[src/rtl/mem_lsu_pkg.sv]
// Shared types, op codes and helper functions for the handshaked load/store unit.
// Optional feature macro: MEM_LSU_ALIGN_EXC_EN (misaligned halfword/word ops raise
// a misalignment response instead of touching the bus).
package mem_lsu_pkg;

  localparam int REG_W   = 32;
  localparam int ALUOP_W = 8;

  // Load/store op codes presented by EX on ex_aluop.
  localparam logic [ALUOP_W-1:0] OP_LB  = 8'hE0;
  localparam logic [ALUOP_W-1:0] OP_LH  = 8'hE1;
  localparam logic [ALUOP_W-1:0] OP_LWL = 8'hE2;
  localparam logic [ALUOP_W-1:0] OP_LW  = 8'hE3;
  localparam logic [ALUOP_W-1:0] OP_LBU = 8'hE4;
  localparam logic [ALUOP_W-1:0] OP_LHU = 8'hE5;
  localparam logic [ALUOP_W-1:0] OP_LWR = 8'hE6;
  localparam logic [ALUOP_W-1:0] OP_SB  = 8'hE8;
  localparam logic [ALUOP_W-1:0] OP_SH  = 8'hE9;
  localparam logic [ALUOP_W-1:0] OP_SWL = 8'hEA;
  localparam logic [ALUOP_W-1:0] OP_SW  = 8'hEB;
  localparam logic [ALUOP_W-1:0] OP_SWR = 8'hEE;
  localparam logic [ALUOP_W-1:0] OP_LL  = 8'hF0;
  localparam logic [ALUOP_W-1:0] OP_SC  = 8'hF8;

  typedef enum logic [1:0] {
    ST_IDLE  = 2'b00,
    ST_ISSUE = 2'b01,
    ST_WAIT  = 2'b10,
    ST_RESP  = 2'b11
  } lsu_state_e;

  localparam logic [1:0] EXC_NONE     = 2'b00;
  localparam logic [1:0] EXC_MISALIGN = 2'b01;
  localparam logic [1:0] EXC_TIMEOUT  = 2'b10;

  // Stores (SC included) are posted: they finish on grant without read data.
  function automatic logic f_is_store(input logic [ALUOP_W-1:0] op);
    case (op)
      OP_SB, OP_SH, OP_SW, OP_SWL, OP_SWR, OP_SC: f_is_store = 1'b1;
      default:                                    f_is_store = 1'b0;
    endcase
  endfunction

  // Misaligned naturally-aligned ops; always clear when the feature is off.
  function automatic logic f_misalign(input logic [ALUOP_W-1:0] op, input logic [1:0] lo);
`ifdef MEM_LSU_ALIGN_EXC_EN
    case (op)
      OP_LH, OP_LHU, OP_SH:        f_misalign = lo[0];
      OP_LW, OP_LL, OP_SW, OP_SC:  f_misalign = |lo;
      default:                     f_misalign = 1'b0;
    endcase
`else
    f_misalign = (op == op) & (lo == lo) & 1'b0;
`endif
  endfunction

endpackage

[src/rtl/mem_lane_align.sv]
// Big-endian byte-lane steering: store shift/strobes and load extract/extend/merge select.
module mem_lane_align
  import mem_lsu_pkg::*;
(
  input  logic [ALUOP_W-1:0] i_op,
  input  logic [1:0]         i_lo,
  input  logic [REG_W-1:0]   i_wdata,
  input  logic [REG_W-1:0]   i_rdata,
  output logic [REG_W-1:0]   o_st_data,
  output logic [3:0]         o_st_sel,
  output logic [REG_W-1:0]   o_ld_data,
  output logic [3:0]         o_ld_sel
);

  logic [4:0]       w_sh_hi;   // (3-b)*8
  logic [4:0]       w_sh_lo;   // b*8
  logic [4:0]       w_sh_hw;   // (1-addr[1])*16
  logic [REG_W-1:0] w_rd_byte;
  logic [REG_W-1:0] w_rd_half;
  logic [7:0]       w_byte;
  logic [15:0]      w_half;

  assign w_sh_hi   = {~i_lo, 3'b000};
  assign w_sh_lo   = {i_lo, 3'b000};
  assign w_sh_hw   = {~i_lo[1], 4'b0000};
  assign w_rd_byte = i_rdata >> w_sh_hi;
  assign w_rd_half = i_rdata >> w_sh_hw;
  assign w_byte    = w_rd_byte[7:0];
  assign w_half    = w_rd_half[15:0];

  // Store data placement and byte strobes.
  always_comb begin
    o_st_data = '0;
    o_st_sel  = 4'b0000;
    case (i_op)
      OP_SB: begin
        o_st_data = i_wdata << w_sh_hi;
        o_st_sel  = 4'b0001 << (~i_lo);
      end
      OP_SH: begin
        o_st_data = i_wdata << w_sh_hw;
        o_st_sel  = i_lo[1] ? 4'b0011 : 4'b1100;
      end
      OP_SW, OP_SC: begin
        o_st_data = i_wdata;
        o_st_sel  = 4'b1111;
      end
      OP_SWL: begin
        o_st_data = i_wdata >> w_sh_lo;
        o_st_sel  = {i_lo < 2'd1, i_lo < 2'd2, i_lo < 2'd3, 1'b1};
      end
      OP_SWR: begin
        o_st_data = i_wdata << w_sh_hi;
        o_st_sel  = {1'b1, i_lo > 2'd0, i_lo > 2'd1, i_lo > 2'd2};
      end
      default: begin
        o_st_data = '0;
        o_st_sel  = 4'b0000;
      end
    endcase
  end

  // Load extraction, extension and rt merge enables.
  always_comb begin
    o_ld_data = '0;
    o_ld_sel  = 4'b1111;
    case (i_op)
      OP_LB:        o_ld_data = {{24{w_byte[7]}}, w_byte};
      OP_LBU:       o_ld_data = {24'h000000, w_byte};
      OP_LH:        o_ld_data = {{16{w_half[15]}}, w_half};
      OP_LHU:       o_ld_data = {16'h0000, w_half};
      OP_LW, OP_LL: o_ld_data = i_rdata;
      OP_LWL: begin
        o_ld_data = i_rdata << w_sh_lo;
        o_ld_sel  = {1'b1, i_lo < 2'd3, i_lo < 2'd2, i_lo < 2'd1};
      end
      OP_LWR: begin
        o_ld_data = i_rdata >> w_sh_hi;
        o_ld_sel  = {i_lo > 2'd2, i_lo > 2'd1, i_lo > 2'd0, 1'b1};
      end
      default: begin
        o_ld_data = '0;
        o_ld_sel  = 4'b0000;
      end
    endcase
  end

endmodule

[src/rtl/mem_lsu.sv]
// Handshaked load/store unit: EX valid/ready in, req/gnt/rvalid RAM port, WB valid/ready out.
// Owns the LLbit. Optional feature macro: MEM_LSU_ALIGN_EXC_EN.
module mem_lsu
  import mem_lsu_pkg::*;
#(
  parameter int AW    = 32,
  parameter int TAG_W = 5,
  parameter int TMO_W = 8
) (
  input  logic               clk,
  input  logic               rst_n,
  input  logic               ex_valid,
  output logic               ex_ready,
  input  logic [ALUOP_W-1:0] ex_aluop,
  input  logic [AW-1:0]      ex_addr,
  input  logic [REG_W-1:0]   ex_wdata,
  input  logic [TAG_W-1:0]   ex_tag,
  output logic               wb_valid,
  input  logic               wb_ready,
  output logic [REG_W-1:0]   wb_data,
  output logic [3:0]         wb_sel,
  output logic [TAG_W-1:0]   wb_tag,
  output logic [1:0]         wb_exc,
  output logic               mem_req,
  input  logic               mem_gnt,
  output logic               mem_we,
  output logic [AW-1:0]      mem_addr,
  output logic [3:0]         mem_sel,
  output logic [REG_W-1:0]   mem_wdata,
  input  logic               mem_rvalid,
  input  logic [REG_W-1:0]   mem_rdata,
  input  logic               ll_clr,
  output logic               llbit_o,
  output logic               busy
);

  lsu_state_e         r_state, w_next;
  logic [ALUOP_W-1:0] r_op;
  logic [AW-1:0]      r_addr;
  logic [REG_W-1:0]   r_wdata;
  logic [TAG_W-1:0]   r_tag;
  logic [TMO_W-1:0]   r_cnt;
  logic               r_llbit;
  logic [AW-3:0]      r_ll_word;
  logic [REG_W-1:0]   r_wb_data;
  logic [3:0]         r_wb_sel;
  logic [1:0]         r_wb_exc;

  logic               w_accept, w_ex_mis, w_ex_sc_fail, w_is_store, w_tmo;
  logic               w_st_gnt, w_ll_set, w_ll_kill;
  logic [REG_W-1:0]   w_st_data, w_ld_data;
  logic [3:0]         w_st_sel, w_ld_sel;

  mem_lane_align u_align (
    .i_op      (r_op),
    .i_lo      (r_addr[1:0]),
    .i_wdata   (r_wdata),
    .i_rdata   (mem_rdata),
    .o_st_data (w_st_data),
    .o_st_sel  (w_st_sel),
    .o_ld_data (w_ld_data),
    .o_ld_sel  (w_ld_sel)
  );

  assign w_accept     = ex_valid & ex_ready;
  assign w_ex_mis     = f_misalign(ex_aluop, ex_addr[1:0]);
  assign w_ex_sc_fail = (ex_aluop == OP_SC) & ~r_llbit;
  assign w_is_store   = f_is_store(r_op);
  assign w_tmo        = &r_cnt;
  assign w_st_gnt     = (r_state == ST_ISSUE) & mem_gnt & w_is_store;
  assign w_ll_set     = (r_state == ST_WAIT) & mem_rvalid & (r_op == OP_LL);
  assign w_ll_kill    = ll_clr | (w_st_gnt & ((r_op == OP_SC) | (r_addr[AW-1:2] == r_ll_word)));

  assign ex_ready  = (r_state == ST_IDLE);
  assign busy      = (r_state != ST_IDLE);
  assign wb_valid  = (r_state == ST_RESP);
  assign wb_data   = r_wb_data;
  assign wb_sel    = r_wb_sel;
  assign wb_exc    = r_wb_exc;
  assign wb_tag    = r_tag;
  assign mem_req   = (r_state == ST_ISSUE);
  assign mem_we    = mem_req & w_is_store;
  assign mem_addr  = {r_addr[AW-1:2], 2'b00};
  assign mem_sel   = mem_req ? w_st_sel : 4'b0000;
  assign mem_wdata = mem_req ? w_st_data : '0;
  assign llbit_o   = r_llbit;

  // State register.
  always_ff @(posedge clk or negedge rst_n) begin
    if (!rst_n) r_state <= ST_IDLE;
    else        r_state <= w_next;
  end

  // Next-state selection.
  always_comb begin
    w_next = r_state;
    case (r_state)
      ST_IDLE: begin
        if (w_accept) w_next = (w_ex_sc_fail || w_ex_mis) ? ST_RESP : ST_ISSUE;
        else          w_next = ST_IDLE;
      end
      ST_ISSUE: begin
        if (mem_gnt) w_next = w_is_store ? ST_RESP : ST_WAIT;
        else         w_next = ST_ISSUE;
      end
      ST_WAIT: begin
        if (mem_rvalid || w_tmo) w_next = ST_RESP;
        else                     w_next = ST_WAIT;
      end
      ST_RESP: begin
        if (wb_ready) w_next = ST_IDLE;
        else          w_next = ST_RESP;
      end
      default: w_next = ST_IDLE;
    endcase
  end

  // Request latch, timeout counter and WB result capture.
  always_ff @(posedge clk or negedge rst_n) begin
    if (!rst_n) begin
      r_op      <= '0;
      r_addr    <= '0;
      r_wdata   <= '0;
      r_tag     <= '0;
      r_cnt     <= '0;
      r_wb_data <= '0;
      r_wb_sel  <= 4'b0000;
      r_wb_exc  <= EXC_NONE;
    end else begin
      case (r_state)
        ST_IDLE: begin
          if (w_accept) begin
            r_op    <= ex_aluop;
            r_addr  <= ex_addr;
            r_wdata <= ex_wdata;
            r_tag   <= ex_tag;
            r_cnt   <= '0;
            if (w_ex_mis) begin
              r_wb_data <= '0;
              r_wb_sel  <= 4'b0000;
              r_wb_exc  <= EXC_MISALIGN;
            end else if (w_ex_sc_fail) begin
              r_wb_data <= '0;
              r_wb_sel  <= 4'b1111;
              r_wb_exc  <= EXC_NONE;
            end
          end
        end
        ST_ISSUE: begin
          if (w_st_gnt) begin
            r_wb_data <= (r_op == OP_SC) ? 32'd1 : 32'd0;
            r_wb_sel  <= (r_op == OP_SC) ? 4'b1111 : 4'b0000;
            r_wb_exc  <= EXC_NONE;
          end
        end
        ST_WAIT: begin
          if (mem_rvalid) begin
            r_wb_data <= w_ld_data;
            r_wb_sel  <= w_ld_sel;
            r_wb_exc  <= EXC_NONE;
          end else if (w_tmo) begin
            r_wb_data <= '0;
            r_wb_sel  <= 4'b0000;
            r_wb_exc  <= EXC_TIMEOUT;
          end else begin
            r_cnt <= r_cnt + 1'b1;
          end
        end
        default: ;
      endcase
    end
  end

  // LLbit and the word it guards; clears win over a same-cycle set.
  always_ff @(posedge clk or negedge rst_n) begin
    if (!rst_n) begin
      r_llbit   <= 1'b0;
      r_ll_word <= '0;
    end else begin
      if (w_ll_kill)     r_llbit <= 1'b0;
      else if (w_ll_set) r_llbit <= 1'b1;
      if (w_ll_set) r_ll_word <= r_addr[AW-1:2];
    end
  end

endmodule

[config.mk]
export PLATFORM = ihp-sg13g2
export DESIGN_NAME = mem_lsu
export DESIGN_NICKNAME = d
export VERILOG_FILES = /design/src/rtl/mem_lsu_pkg.sv /design/src/rtl/mem_lane_align.sv /design/src/rtl/mem_lsu.sv
export SDC_FILE = /design/constraint.sdc
export NUM_CORES = 1
export LEC_CHECK = 0
export BUFFER_PORTS_ARGS = -buffer_cell sg13g2_buf_2
export CORE_MARGIN = 22
export CORE_UTILIZATION = 26
export CTS_CLUSTER_DIAMETER = 80
export DETAILED_ROUTE_END_ITERATION = 8
export MAX_ROUTING_LAYER = Metal4
export PLACE_DENSITY = 0.45
export SYNTH_ARGS = -nofsm -noshare
export SYNTH_HDL_FRONTEND = slang
export SYNTH_SLANG_ARGS = --single-unit
export TNS_END_PERCENT = 50
[constraint.sdc]
create_clock -name clk -period 1.37 [get_ports clk]
set_input_delay 0.274 -clock clk [delete_from_list [all_inputs] [get_ports clk]]
set_output_delay 0.274 -clock clk [all_outputs]
set_load 0.02 [all_outputs]
# Word level (Yosys, flattened, before mapping)
# Cells that the tools add are included.
# classes
n_addsub	1
multipliers	0
div_mod_pow	0
n_lt_le_gt_ge	6
eq_ne	25
shift	7
muxes	41
n_bitwise	13
reduce_logical	15
# ops
cell	n
one-hot mux 32 bit (7 select lines)	1
two-way mux 32 bit	6
one-hot mux 32 bit (4 select lines)	1
equality test 8 bit, second input constant	15
one-hot mux 32 bit (3 select lines)	1
left shift 32 x 5 -> 32 bit	3
right shift 32 x 5 -> 32 bit	2
two-way mux 4 bit	8
right shift 32 x 5 -> 16 bit	1
equality test 30 bit	1
two-way mux 8 bit	3
one-hot mux 4 bit (3 select lines)	2
one-hot mux 4 bit (5 select lines)	1
two-way mux 2 bit	9
one-hot mux 8 bit (2 select lines)	1
OR reduction 6 bit	2
adder 8 x 1 -> 8 bit, second input constant	1
AND 1 bit	8
one-hot mux 2 bit (4 select lines)	1
AND reduction 8 bit	1
two-way mux 1 bit	6
inequality test 2 x 1 -> 1 bit, second input constant	3
one-hot mux 2 bit (3 select lines)	1
nonzero test 2 bit	3
other kinds (19)	27
# totals
register_bits	156
latch_bits	0
mem_bits_rw	0
rom_bits	0
inputBits	116
output_inout_bits	117
elab_cells	119
memories	0

# Depth between registers and ports, before layout
# Gate-level depths: netlist (run 1).
# logic_depth
word_depth	7
mapped_depth	11
depth_no_buf	7

# By module
# Synthesis (run 1) repeated with hierarchy kept, for this count alone.
# hier_totals
cells_unflattened	1110
area_unflattened_um2	18184.3
# modules_own_cells
mod	instances	cells_per_inst	area_each_um2	seq_area_each_um2
mem_lsu	1	597	12835.0	7593.3
mem_lane_align	1	513	5349.3	0.0

# Least setup slack after synthesis (run 1)
# OpenSTA, ideal clock, no wires.
# synth_timing
path_type	flip-flop to output port
from	register r_op[0]
to	output port mem_wdata[20]
arrival_ns	1.320
required_time_ns	1.096
path_slack_ns	-0.224
stages_incl_launch_ff	11
n_path_buf	4
path_cell_list	dfrbpq_1 -> buf_8 -> nand2b_2 -> nand3b_1 -> buf_2 -> nor4_1 -> a21o_1 -> buf_4 -> nand2_2 -> buf_4 -> o21ai_1
# synth_via
elab_chain_len	4
word_cells_on_any_way	10
classes_between	eq/ne: 6; mux: 2; reduce/logical: 2
# synth_rtl
item	line	source
start: declaration	mem_lsu.sv:38	logic [ALUOP_W-1:0] r_op;
start signal: assignment	mem_lsu.sv:133	r_op <= ex_aluop;
equality test 8 bit	mem_lane_align.sv:35	case (i_op)
OR reduction 2 bit (on tied branches)	-	
one-hot mux 32 bit (4 select lines) *	mem_lane_align.sv:35	
two-way mux 32 bit *	mem_lsu.sv:85	assign mem_wdata = mem_req ? w_st_data : '0;
end: declaration	mem_lsu.sv:29	output logic [REG_W-1:0] mem_wdata,
# Every way passes the cells marked *; elsewhere a longest branch is shown, timed or not.

# Final worst setup path (run 1)
# layout_timing
from	register r_op[1]
to	output port mem_wdata[17]
# The elaborated chain is that of the path after synthesis.

==> results.sh, run 1 <==
export IMPL_status="finished, violations left"
export IMPL_violations="max-fanout violations, negative setup slack"
export IMPL_crit_family="buffers and inverters"
export IMPL_synth_top_area_cell="dfrbpq_1"
export IMPL_syn2layout_area_growth_pct=39.9
export IMPL_crit_slowest_cell="dfrbpq_2"
export IMPL_multiInputGateArea_um2=8080
export IMPL_dp_cells=1437
export IMPL_clk_latency_ps=380
export IMPL_max_stage_delay_ps=210
export IMPL_cts_root_buffer="buf_8"
export IMPL_io_pins=233
export IMPL_regArea_um2=7610
export IMPL_grt_first_pass_wirelength_um=75700
export IMPL_postRouteAntennaNets=0
export IMPL_slew_headroom_pct=89.2
export IMPL_dr_pass1_iters=4
export IMPL_clk_pin_slew_worst_paths_ps=30
export IMPL_r2r_slack_ps=-230
export IMPL_taps=0
export IMPL_mostFrequentLayoutCell="buf_2"
export IMPL_core_um2=63200
export IMPL_synth_top_area_share_pct=45.3
export IMPL_clk_path_buf_depth=3
export IMPL_dpl_worst_slack_ps=-222
export IMPL_hold_path_class="primary input to register"
export IMPL_rows=66
export IMPL_ys_flop_type="dfrbpq_1"
export IMPL_holdPathStages=3
export IMPL_fp_dieW_um=298
export IMPL_netlist_instances=1023
export IMPL_required_ps=1100
export IMPL_skew_ps=9.71
export IMPL_drc=0
export IMPL_final_cell_mix="274 x buf_2, 180 x buf_1, 146 x dfrbpq_1"
export IMPL_final_max_slew_viol_count=0
export IMPL_synth_cell_types=38
export IMPL_setup_violations=74
export IMPL_post_route_util_pct=37.1
export IMPL_hold_violations=0
export IMPL_worstMarginPinSlew_ps=271
export IMPL_powerDensity_nw_per_um2=956
export IMPL_layout_cells_non_filler=1519
export IMPL_fin_crit_sh_pct=140
export IMPL_critPathCaptureType="output port"
export IMPL_cp_start_kind="register"
export IMPL_leakagePower_nw=2650
export IMPL_layout_setup_ws_ps=-554
export IMPL_gp_congestion=0.691
export IMPL_ys_warn_count=1
export IMPL_viasPerCell=6.05
export IMPL_io_buffers=229
export IMPL_syn_avg_cell_area_um2=16.4
export IMPL_cts_buffers=49
export IMPL_worst_setup_path_type="register to output port"
export IMPL_cts_tree="built"
export IMPL_die_h_um=298
export IMPL_drt_iter0_drc=473
export IMPL_finalWorstPathRequiredPeriod_ps=1920
export IMPL_nNetsFinal=1632
export IMPL_dp_hpwl_um=41900
export IMPL_worstPathMaxFanout=5
export IMPL_final_fill_count=4079
export IMPL_reg2reg_depth=12
export IMPL_track_usage_pct=10.5
export IMPL_holdPathEnd="r_wdata[9]$_DFFE_PN0P_"
export IMPL_grt_max_degree=17
export IMPL_grt_overflow=0
export IMPL_die_area_um2=88700
export IMPL_r2r_end="wb_data[20]$_DFFE_PN0P_"
export IMPL_vias=9184
export IMPL_routed_wl_um=52000
export IMPL_rsz0062_at_grt="yes"
export IMPL_crit_buf_inv=3
export IMPL_start_util_pct=26.5
export IMPL_synth_seq_cells=155
export IMPL_reg2reg_from="r_op[1]$_DFFE_PN0P_"
export IMPL_antenna_found_initial=0
export IMPL_netlist_area_um2=16800
export IMPL_ys_seq_area_share_pct=45.3
export IMPL_power_mw=22.4
export IMPL_cap_violations=0
export IMPL_drive_gt1_share_pct=31.6
export IMPL_grt_pass1_vias=9967
export IMPL_cp_arrival_ps=1650
export IMPL_clkSinkCount=155
export IMPL_synth_top_cells_by_area="dfrbpq_1 45%, mux2_1 12%, o21ai_1 6.6%"
export IMPL_htree_levels=5
export IMPL_fin_setup_tns_ps=-23540
export IMPL_fmaxAchievable_mhz=520
export IMPL_ir_drop_uv=14100
export IMPL_worstHoldStart="ex_wdata[9]"
export IMPL_fanout_violations=1
export IMPL_diodes=0
export IMPL_avgRoutedWirePerCell_um=34.2
export IMPL_crit_chain="buf_8 -> xnor2_1 -> and4_1 -> a22oi_1 -> nor3_2 -> buf_2 -> a22oi_1 -> o21ai_1 -> buf_2"
## how the worst max path moves through the flow
stage	end	from	slack (ps)	cells after the start
detailed placement	mem_wdata[18]	r_op[0]$_DFFE_PN0P_	-220	9
CTS	mem_wdata[18]	r_op[1]$_DFFE_PN0P_	-580	9
global placement	mem_wdata[18]	r_op[0]$_DFFE_PN0P_	-190	9
global route	mem_wdata[18]	r_op[1]$_DFFE_PN0P_	-710	9
floorplan	mem_wdata[20]	r_op[0]$_DFFE_PN0P_	-170	10
finish	mem_wdata[17]	r_op[1]$_DFFE_PN0P_	-550	9
## layer usage
layer	GRT usage, %	routed length (um)
Metal4	0.0774	1280
Metal5	-	0
Metal3	12.8	23900
Metal2	18.2	26800
## layout make-up
cell class	instances	area share [%]
Sequential cell	155	32.5
Clock buffer	49	6.42
Inverter	38	0.906
Tie cell	3	0.0929
Multi-Input combinational cell	717	34.5
Timing Repair Buffer	552	25.5
Clock inverter	5	0.116
## Yosys cell counts, types with 14 or more instances
library cell and count:
nor2b_1 17, a21oi_1 40, inv_1 37, a22oi_1 48
xor2_1 29, mux2_1 109, buf_1 81, nor2_1 54
buf_2 20, o21ai_1 122, dfrbpq_1 155, nand2_1 105
nand3_1 49, and2_1 14, a221oi_1 40
## cells by family after synthesis
| kind of cell | after synthesis | share of synthesized area [%] |
|---|---|---|
| AND/OR/NAND/NOR | 312 | 16.3 |
| AO/OA/AOI/OAI | 259 | 16.1 |
| flip-flops | 155 | 45.3 |
| buffers and inverters | 150 | 7.17 |
| multiplexers | 110 | 12.0 |
| XOR/XNOR | 36 | 3.12 |
| other | 1 | 0.0433 |
## registers in the layout, indices dropped and copies added, names as in the netlist
register / cells
llbit_o: 1
r_state: 2
wb_tag: 5
r_cnt: 8
r_wdata: 32
r_op: 8
r_addr: 32
wb_sel: 4
r_ll_word: 30
wb_exc: 1
wb_data: 32
## metrics by stage
stage               instance area, um2  hold WS [ps]
floorplan                        16800           270
global placement                 21000           276
detailed placement               21000           276
CTS                              22900          18.2
global route                     23400          8.66
finish                           23400          55.1
## power breakdown
group / total [mW] / internal [mW] / switching (mW)
registers: 9.09 / 8.16 / 0.932
logic: 8.20 / 4.15 / 4.05
clock network: 5.12 / 3.48 / 1.64
total: 22.4 / 15.8 / 6.62
## worst min-delay path, delay by kind of cell
family                 cells  cell delay (ps)
AO/OA/AOI/OAI              1               40
AND/OR/NAND/NOR            1               30
buffers and inverters      1               60
## what timing repair did
item,4_1_cts,5_1_grt
setup endpoints to repair,106,109
setup buffers,18,19
resized for setup,42,66
pin swaps,26,47
hold buffers,0,0
hold endpoints to repair,0,0
Power figures use the tool's default switching activity.
==> run 2: changes to the inputs <==
--- a/config.mk
+++ b/config.mk
@@ -5,13 +5,14 @@
 export SDC_FILE = /design/constraint.sdc
 export NUM_CORES = 1
 export LEC_CHECK = 0
+export ABC_AREA = 1
 export BUFFER_PORTS_ARGS = -buffer_cell sg13g2_buf_2
 export CORE_MARGIN = 22
 export CORE_UTILIZATION = 26
 export CTS_CLUSTER_DIAMETER = 80
 export DETAILED_ROUTE_END_ITERATION = 8
 export MAX_ROUTING_LAYER = Metal4
-export PLACE_DENSITY = 0.45
+export PLACE_DENSITY = 0.44
 export SYNTH_ARGS = -nofsm -noshare
 export SYNTH_HDL_FRONTEND = slang
 export SYNTH_SLANG_ARGS = --single-unit
==> run 2 against run 1 <==
Compared with the run above: the flow still finishes with violations (max-fanout violations, negative setup slack); power is 8.6% lower; clock power about the same; clock skew is 0.93 ps higher; largest power group unchanged.
==> results.sh, run 2 <==
export IMPL_synth_top_area_share_pct=42.7
export IMPL_fmaxAchievable_mhz=495
export IMPL_clockPowerShare_pct=25.0
export IMPL_drc=0
export IMPL_syn_avg_cell_area_um2=13.8
export IMPL_leakagePower_nw=2880
export IMPL_switching_share_pct=30.5
export IMPL_gp_congestion=0.695
export IMPL_drive_gt1_share_pct=36.7
export IMPL_drt_iter0_drc=430
export IMPL_io_buffers=229
export IMPL_clk_latency_ps=380
export IMPL_status="finished, violations left"
export IMPL_r2r_slack_ps=-500
export IMPL_ys_warn_count=1
export IMPL_cts_root_buffer="buf_8"
export IMPL_finalWorstPathRequiredPeriod_ps=2020
export IMPL_p_seq_share_pct=42.1
export IMPL_setup_violations=74
export IMPL_ctsHoldBuffers=0
export IMPL_start_util_pct=26.1
export IMPL_fp_dieW_um=306
export IMPL_clk_path_buf_depth=3
export IMPL_synth_cell_types=32
export IMPL_synth_commonest_cells="268 x nand2_1, 155 x dfrbpq_1, 138 x nor2_1, 120 x a21oi_1, 114 x inv_1"
export IMPL_slew_headroom_pct=88.6
export IMPL_viasPerCell=5.51
export IMPL_whs_ps=68.2
export IMPL_ir_drop_uv=14900
export IMPL_worstMarginPinSlew_ps=285
export IMPL_dpl_cell_area_um2=21600
export IMPL_diodes=0
export IMPL_cts_buffers=49
export IMPL_grt_pass1_vias=10500
export IMPL_p_int_mw=14.2
export IMPL_synth_seq_cells=155
export IMPL_ys_flop_type="dfrbpq_1"
export IMPL_dpl_worst_slack_ps=-263
export IMPL_synth_top_cells_by_area="dfrbpq_1 43%, nand2_1 11%, a21oi_1 6.1%"
export IMPL_postRouteAntennaNets=0
export IMPL_dr_pass1_iters=4
export IMPL_grt_first_pass_wirelength_um=78300
export IMPL_grt_max_degree=17
export IMPL_required_ps=1100
export IMPL_violations="max-fanout violations, negative setup slack"
export IMPL_clkSinkCount=155
export IMPL_dp_hpwl_um=43000
export IMPL_p_switching_mw=6.25
export IMPL_vias=9844
export IMPL_htree_levels=5
export IMPL_fin_crit_sh_pct=147
export IMPL_cts_tree="built"
export IMPL_nNetsFinal=1900
export IMPL_power_mw=20.5
export IMPL_cap_violations=0
export IMPL_powerDensity_nw_per_um2=827
export IMPL_critPathCaptureType="output port"
export IMPL_taps=0
export IMPL_avgRoutedWirePerCell_um=29.9
export IMPL_io_pins=233
export IMPL_routed_wl_um=53500
export IMPL_cp_arrival_ps=1750
export IMPL_netlist_area_um2=17800
export IMPL_grt_overflow=0
export IMPL_worstPathMaxFanout=6
export IMPL_syn2layout_area_growth_pct=39.0
export IMPL_final_max_slew_viol_count=0
export IMPL_antenna_found_initial=0
export IMPL_rows=69
export IMPL_fanout_violations=1
export IMPL_final_cell_mix="253 x buf_2, 207 x nand2_1, 189 x buf_1"
export IMPL_synth_most_common_cell="nand2_1"
export IMPL_final_area_um2=24800
export IMPL_p_comb_share_pct=32.9
export IMPL_synth_top_area_cell="dfrbpq_1"
export IMPL_die_h_um=306
export IMPL_hold_violations=0
export IMPL_worst_setup_path_type="register to output port"
export IMPL_ys_seq_area_share_pct=42.7
export IMPL_track_usage_pct=10.3
export IMPL_netlist_instances=1294
export IMPL_mostFrequentLayoutCell="buf_2"
export IMPL_die_area_um2=93400
export IMPL_layout_setup_ws_ps=-650
export IMPL_cp_start_kind="register"
export IMPL_core_um2=68200
export IMPL_rsz0062_at_grt="yes"
export IMPL_hold_path_class="primary input to register"
export IMPL_skew_ps=10.6
export IMPL_fin_setup_tns_ps=-34700
export IMPL_clk_pin_slew_worst_paths_ps=30
==> run 2: final cells by class <==
class                      instances  area, um2
multi-input combinational        919       9110
tie                                3       21.8
fill                            4499      43500
inverter                         124        728
timing repair buffer             532       5760
sequential                       155       7600
clock buffer                      50       1510
clock inverter                     5       27.2
==> run 2: kinds of logic (layout without fill, tap and decap cells) <==
group | count (synthesis) | in the layout | synth area share, %
simple gates | 605 | 605 | 27.8
mux | 56 | 56 | 5.71
buf+inv | 219 | 711 | 9.65
other cells | 1 | 3 | 0.0408
flops | 155 | 155 | 42.7
compound gates | 245 | 245 | 13.1
xor+xnor | 13 | 13 | 1.06
==> run 2: critical path: stages, from the launching register on <==
cell and delay [ps]:
dfrbpq_2 180, nand2_2 60, nor3_2 180, nand3_1 140
buf_4 120, nor2_2 70, nor2_2 50, nand3_1 90
buf_4 150, nand2_2 50, nor2b_1 80, nor2_1 80
buf_2 130
==> run 2: through the flow <==
stage	instances	util, %
3_3_place_gp	1705	31.7
6_report	1788	36.3
5_1_grt	1788	36.3
2_1_floorplan	1296	-
4_1_cts	1778	35.4
3_5_place_dp	1705	31.7
==> run 2: final timing paths <==
kind	cells past startpoint	endpoint	startpoint
worst min register to register	2	wb_data[27]$_DFFE_PN0P_	wb_data[27]$_DFFE_PN0P_
worst max-delay path	12	mem_wdata[25]	r_op[6]$_DFFE_PN0P_
max in group asynchronous	3	r_addr[21]$_DFFE_PN0P_	rst_n
min in group asynchronous	1	r_addr[17]$_DFFE_PN0P_	rst_n
worst max register to register	22	wb_data[8]$_DFFE_PN0P_	r_op[6]$_DFFE_PN0P_
worst min-delay path	3	r_addr[4]$_DFFE_PN0P_	ex_addr[4]
==> run 2: repair_timing <==
item,CTS,global route
pin swaps,40,30
setup buffers,20,13
setup endpoints to repair,74,126
gates resized for setup,131,98
==> run 2: metal layers <==
layer	routed length [um]	vias to the layer above	global-route usage, %
Metal1	-	5260	-
Metal2	27400	4449	17.5
Metal3	25000	135	12.7
Metal4	1000	0	0
Metal5	0	-	-
==> run 2: power groups by stage <==
stage | combinational [mW] | sequential, mW | clock, mW
CTS | 6.59 | 8.62 | 5.21
global placement | 6.37 | 8.65 | 0
global route | 7.41 | 8.77 | 5.42
detailed placement | 6.36 | 8.64 | 0
floorplan | 4.16 | 8.42 | 0
finish | 6.73 | 8.61 | 5.12
==> run 3: changes to the inputs <==
--- a/config.mk
+++ b/config.mk
@@ -12,7 +12,7 @@
 export CTS_CLUSTER_DIAMETER = 80
 export DETAILED_ROUTE_END_ITERATION = 8
 export MAX_ROUTING_LAYER = Metal4
-export PLACE_DENSITY = 0.44
+export PLACE_DENSITY = 0.43
 export SYNTH_ARGS = -nofsm -noshare
 export SYNTH_HDL_FRONTEND = slang
 export SYNTH_SLANG_ARGS = --single-unit
==> constraint.sdc (replaced) <==
create_clock -name clk -period 2.1 [get_ports clk]
set_input_delay 0.42 -clock clk [delete_from_list [all_inputs] [get_ports clk]]
set_output_delay 0.42 -clock clk [all_outputs]
set_load 0.02 [all_outputs]
==> run 3 against run 2 <==
Compared with the run above: combinational power down 44%; critical path depth up 2; clock power down 35%; hold slack better by 150 ps; sequential cell count unchanged; utilization down 2.7 points; the flow still finishes with violations (max-fanout violations, negative setup slack); count of clock-buffer cells in the layout down 1; via count down 4.4%; die area unchanged; first-iteration DRC count up 4.9%; critical endpoint is now mem_wdata[19]; largest power group unchanged; sequential share of layout area up 2.5 points; setup slack better by 630 ps.
==> results.sh, run 3 (synthesis gave the netlist of run 2 again) <==
export IMPL_status="finished, violations left"
export IMPL_violations="max-fanout violations, negative setup slack"
export IMPL_clk_pin_slew_worst_paths_ps=30
export IMPL_final_max_slew_viol_count=0
export IMPL_io_buffers=229
export IMPL_multiInputGateArea_um2=8890
export IMPL_crit_path_frequent_cell="nand2_2"
export IMPL_holdPathStages=3
export IMPL_start_util_pct=26.1
export IMPL_antenna_found_initial=0
export IMPL_crit_cells=14
export IMPL_hold_violations=0
export IMPL_crit_slowest_cell="dfrbpq_2"
export IMPL_dp_hpwl_um=42200
export IMPL_diodes=0
export IMPL_clk_path_buf_depth=3
export IMPL_drt_iter0_drc=451
export IMPL_hold_path_class="primary input to register"
export IMPL_grt_overflow=0
export IMPL_final_area_um2=22900
export IMPL_switching_share_pct=30.7
export IMPL_fmaxAchievable_mhz=472
export IMPL_track_usage_pct=10.1
export IMPL_final_fill_count=4616
export IMPL_fanout_violations=1
export IMPL_crit_family="simple AND/OR/NAND/NOR gates"
export IMPL_reg2reg_depth=16
export IMPL_htree_levels=5
export IMPL_post_route_util_pct=33.6
export IMPL_p_int_mw=8.86
export IMPL_p_comb_share_pct=29.7
export IMPL_taps=0
export IMPL_ir_drop_uv=27200
export IMPL_cts_buffers=49
export IMPL_leakagePower_nw=2960
export IMPL_postRouteAntennaNets=0
export IMPL_ctsHoldBuffers=0
export IMPL_cp_arrival_ps=1700
export IMPL_die_h_um=306
export IMPL_dpl_cell_area_um2=20000
export IMPL_vias=9412
export IMPL_worstMarginPinSlew_ps=364
export IMPL_powerDensity_nw_per_um2=558
export IMPL_slew_headroom_pct=85.5
export IMPL_whs_ps=214
export IMPL_fin_crit_sh_pct=101
export IMPL_core_um2=68200
export IMPL_io_pins=233
export IMPL_gp_congestion=0.695
export IMPL_grt_first_pass_wirelength_um=76400
export IMPL_critPathCaptureType="output port"
export IMPL_rows=69
export IMPL_cp_start_kind="register"
export IMPL_worst_setup_path_type="register to output port"
export IMPL_clockPowerShare_pct=26.1
export IMPL_crit_buf_inv=4
export IMPL_drive_gt1_share_pct=32.8
export IMPL_skew_ps=12.4
export IMPL_avgRoutedWirePerCell_um=32.0
export IMPL_clk_latency_ps=380
export IMPL_setup_violations=4
export IMPL_syn2layout_area_growth_pct=28.8
export IMPL_required_ps=1680
export IMPL_grt_pass1_vias=10100
export IMPL_dr_pass1_iters=4
export IMPL_p_seq_share_pct=44.2
export IMPL_p_switching_mw=3.93
export IMPL_grt_max_degree=17
export IMPL_mostFrequentLayoutCell="nand2_1"
export IMPL_viasPerCell=5.70
export IMPL_cap_violations=0
export IMPL_nNetsFinal=1763
export IMPL_drc=0
export IMPL_max_stage_delay_ps=190
export IMPL_layout_setup_ws_ps=-17.9
export IMPL_worstPathMaxFanout=5
export IMPL_regArea_um2=7600
export IMPL_final_cell_mix="233 x nand2_1, 225 x buf_2, 149 x dfrbpq_1"
export IMPL_cts_root_buffer="buf_8"
export IMPL_routed_wl_um=52700
export IMPL_fp_dieW_um=306
export IMPL_crit_chain="nand2_2 -> nor3_2 -> buf_2 -> nand3_1 -> nand2_2 -> buf_1 -> nand2_2 -> nand2_2 -> buf_8 -> nand2_1 -> nand2_1 -> nor2_1 -> a21oi_2 -> buf_8"
export IMPL_die_area_um2=93400
export IMPL_finalWorstPathRequiredPeriod_ps=2120
export IMPL_clkSinkCount=155
export IMPL_cts_tree="built"
export IMPL_rsz0062_at_grt="yes"
[run 3: cell types whose count changed in the layout (fill, tap and decap cells not counted), sizes merged]
cell / before / now
buf: 582 / 444
[run 3: repair_timing]
item | in CTS | in global routing
setup endpoints to repair | 35 | 37
resized for setup | 83 | 96
setup buffers | 28 | 10
pin swaps | 18 | 32
cloned | 0 | 0
[run 3: cell type report]
| type | count | area share, % |
|---|---|---|
| tie | 3 | 0.0949 |
| timing repair buffer | 395 | 18.2 |
| clock inverter | 5 | 0.119 |
| sequential | 155 | 33.2 |
| inverter | 124 | 3.16 |
| multi-input combinational | 919 | 38.7 |
| clock buffer | 49 | 6.56 |
[run 3: power by group through the flow]
| stage | logic, mW | clock network, mW | registers [mW] |
|---|---|---|---|
| 5_1_grt | 4.22 | 3.54 | 5.75 |
| 3_5_place_dp | 3.60 | 0 | 5.67 |
| 4_1_cts | 3.74 | 3.39 | 5.65 |
| 6_report | 3.80 | 3.34 | 5.65 |
| 2_1_floorplan | 2.69 | 0 | 5.49 |
| 3_3_place_gp | 3.60 | 0 | 5.67 |
[run 3: per-stage QoR]
stage	std cells	setup WS (ps)	power (mW)	TNS, ps
after detailed placement	1559	48.4	9.27	0
after CTS	1640	-67.4	12.8	-1270
after global placement	1559	113	9.27	0
after global routing	1650	-173	13.5	-4020
final	1650	-17.9	12.8	-35.3
after floorplan	1296	488	8.18	0
[run 3: worst paths after layout]
check / slack, ps / start / endpoint
max in group asynchronous: 1210 / rst_n / r_addr[23]$_DFFE_PN0P_
worst max-delay path: -20 / r_op[5]$_DFFE_PN0P_ / mem_wdata[19]
worst max register to register: 280 / r_op[5]$_DFFE_PN0P_ / wb_data[8]$_DFFE_PN0P_
worst min-delay path: 210 / ex_wdata[19] / r_wdata[19]$_DFFE_PN0P_
worst min register to register: 280 / wb_data[1]$_DFFE_PN0P_ / wb_data[1]$_DFFE_PN0P_
min in group asynchronous: 320 / rst_n / wb_tag[1]$_DFFE_PN0P_
[run 3: worst register-to-register path, delay by kind of cell (launching register included)]
family                 cells  stage delay [ps]
and+or+nand+nor           10              880
buffers and inverters      6              650
DFF                        1              190
[run 3: per-layer routing]
metal	GRT usage, %	wire length (um)	vias up
Metal1	-	-	4977
Metal2	16.9	26800	4284
Metal3	12.7	24900	151
Metal4	0	1050	0
Metal5	-	0	-
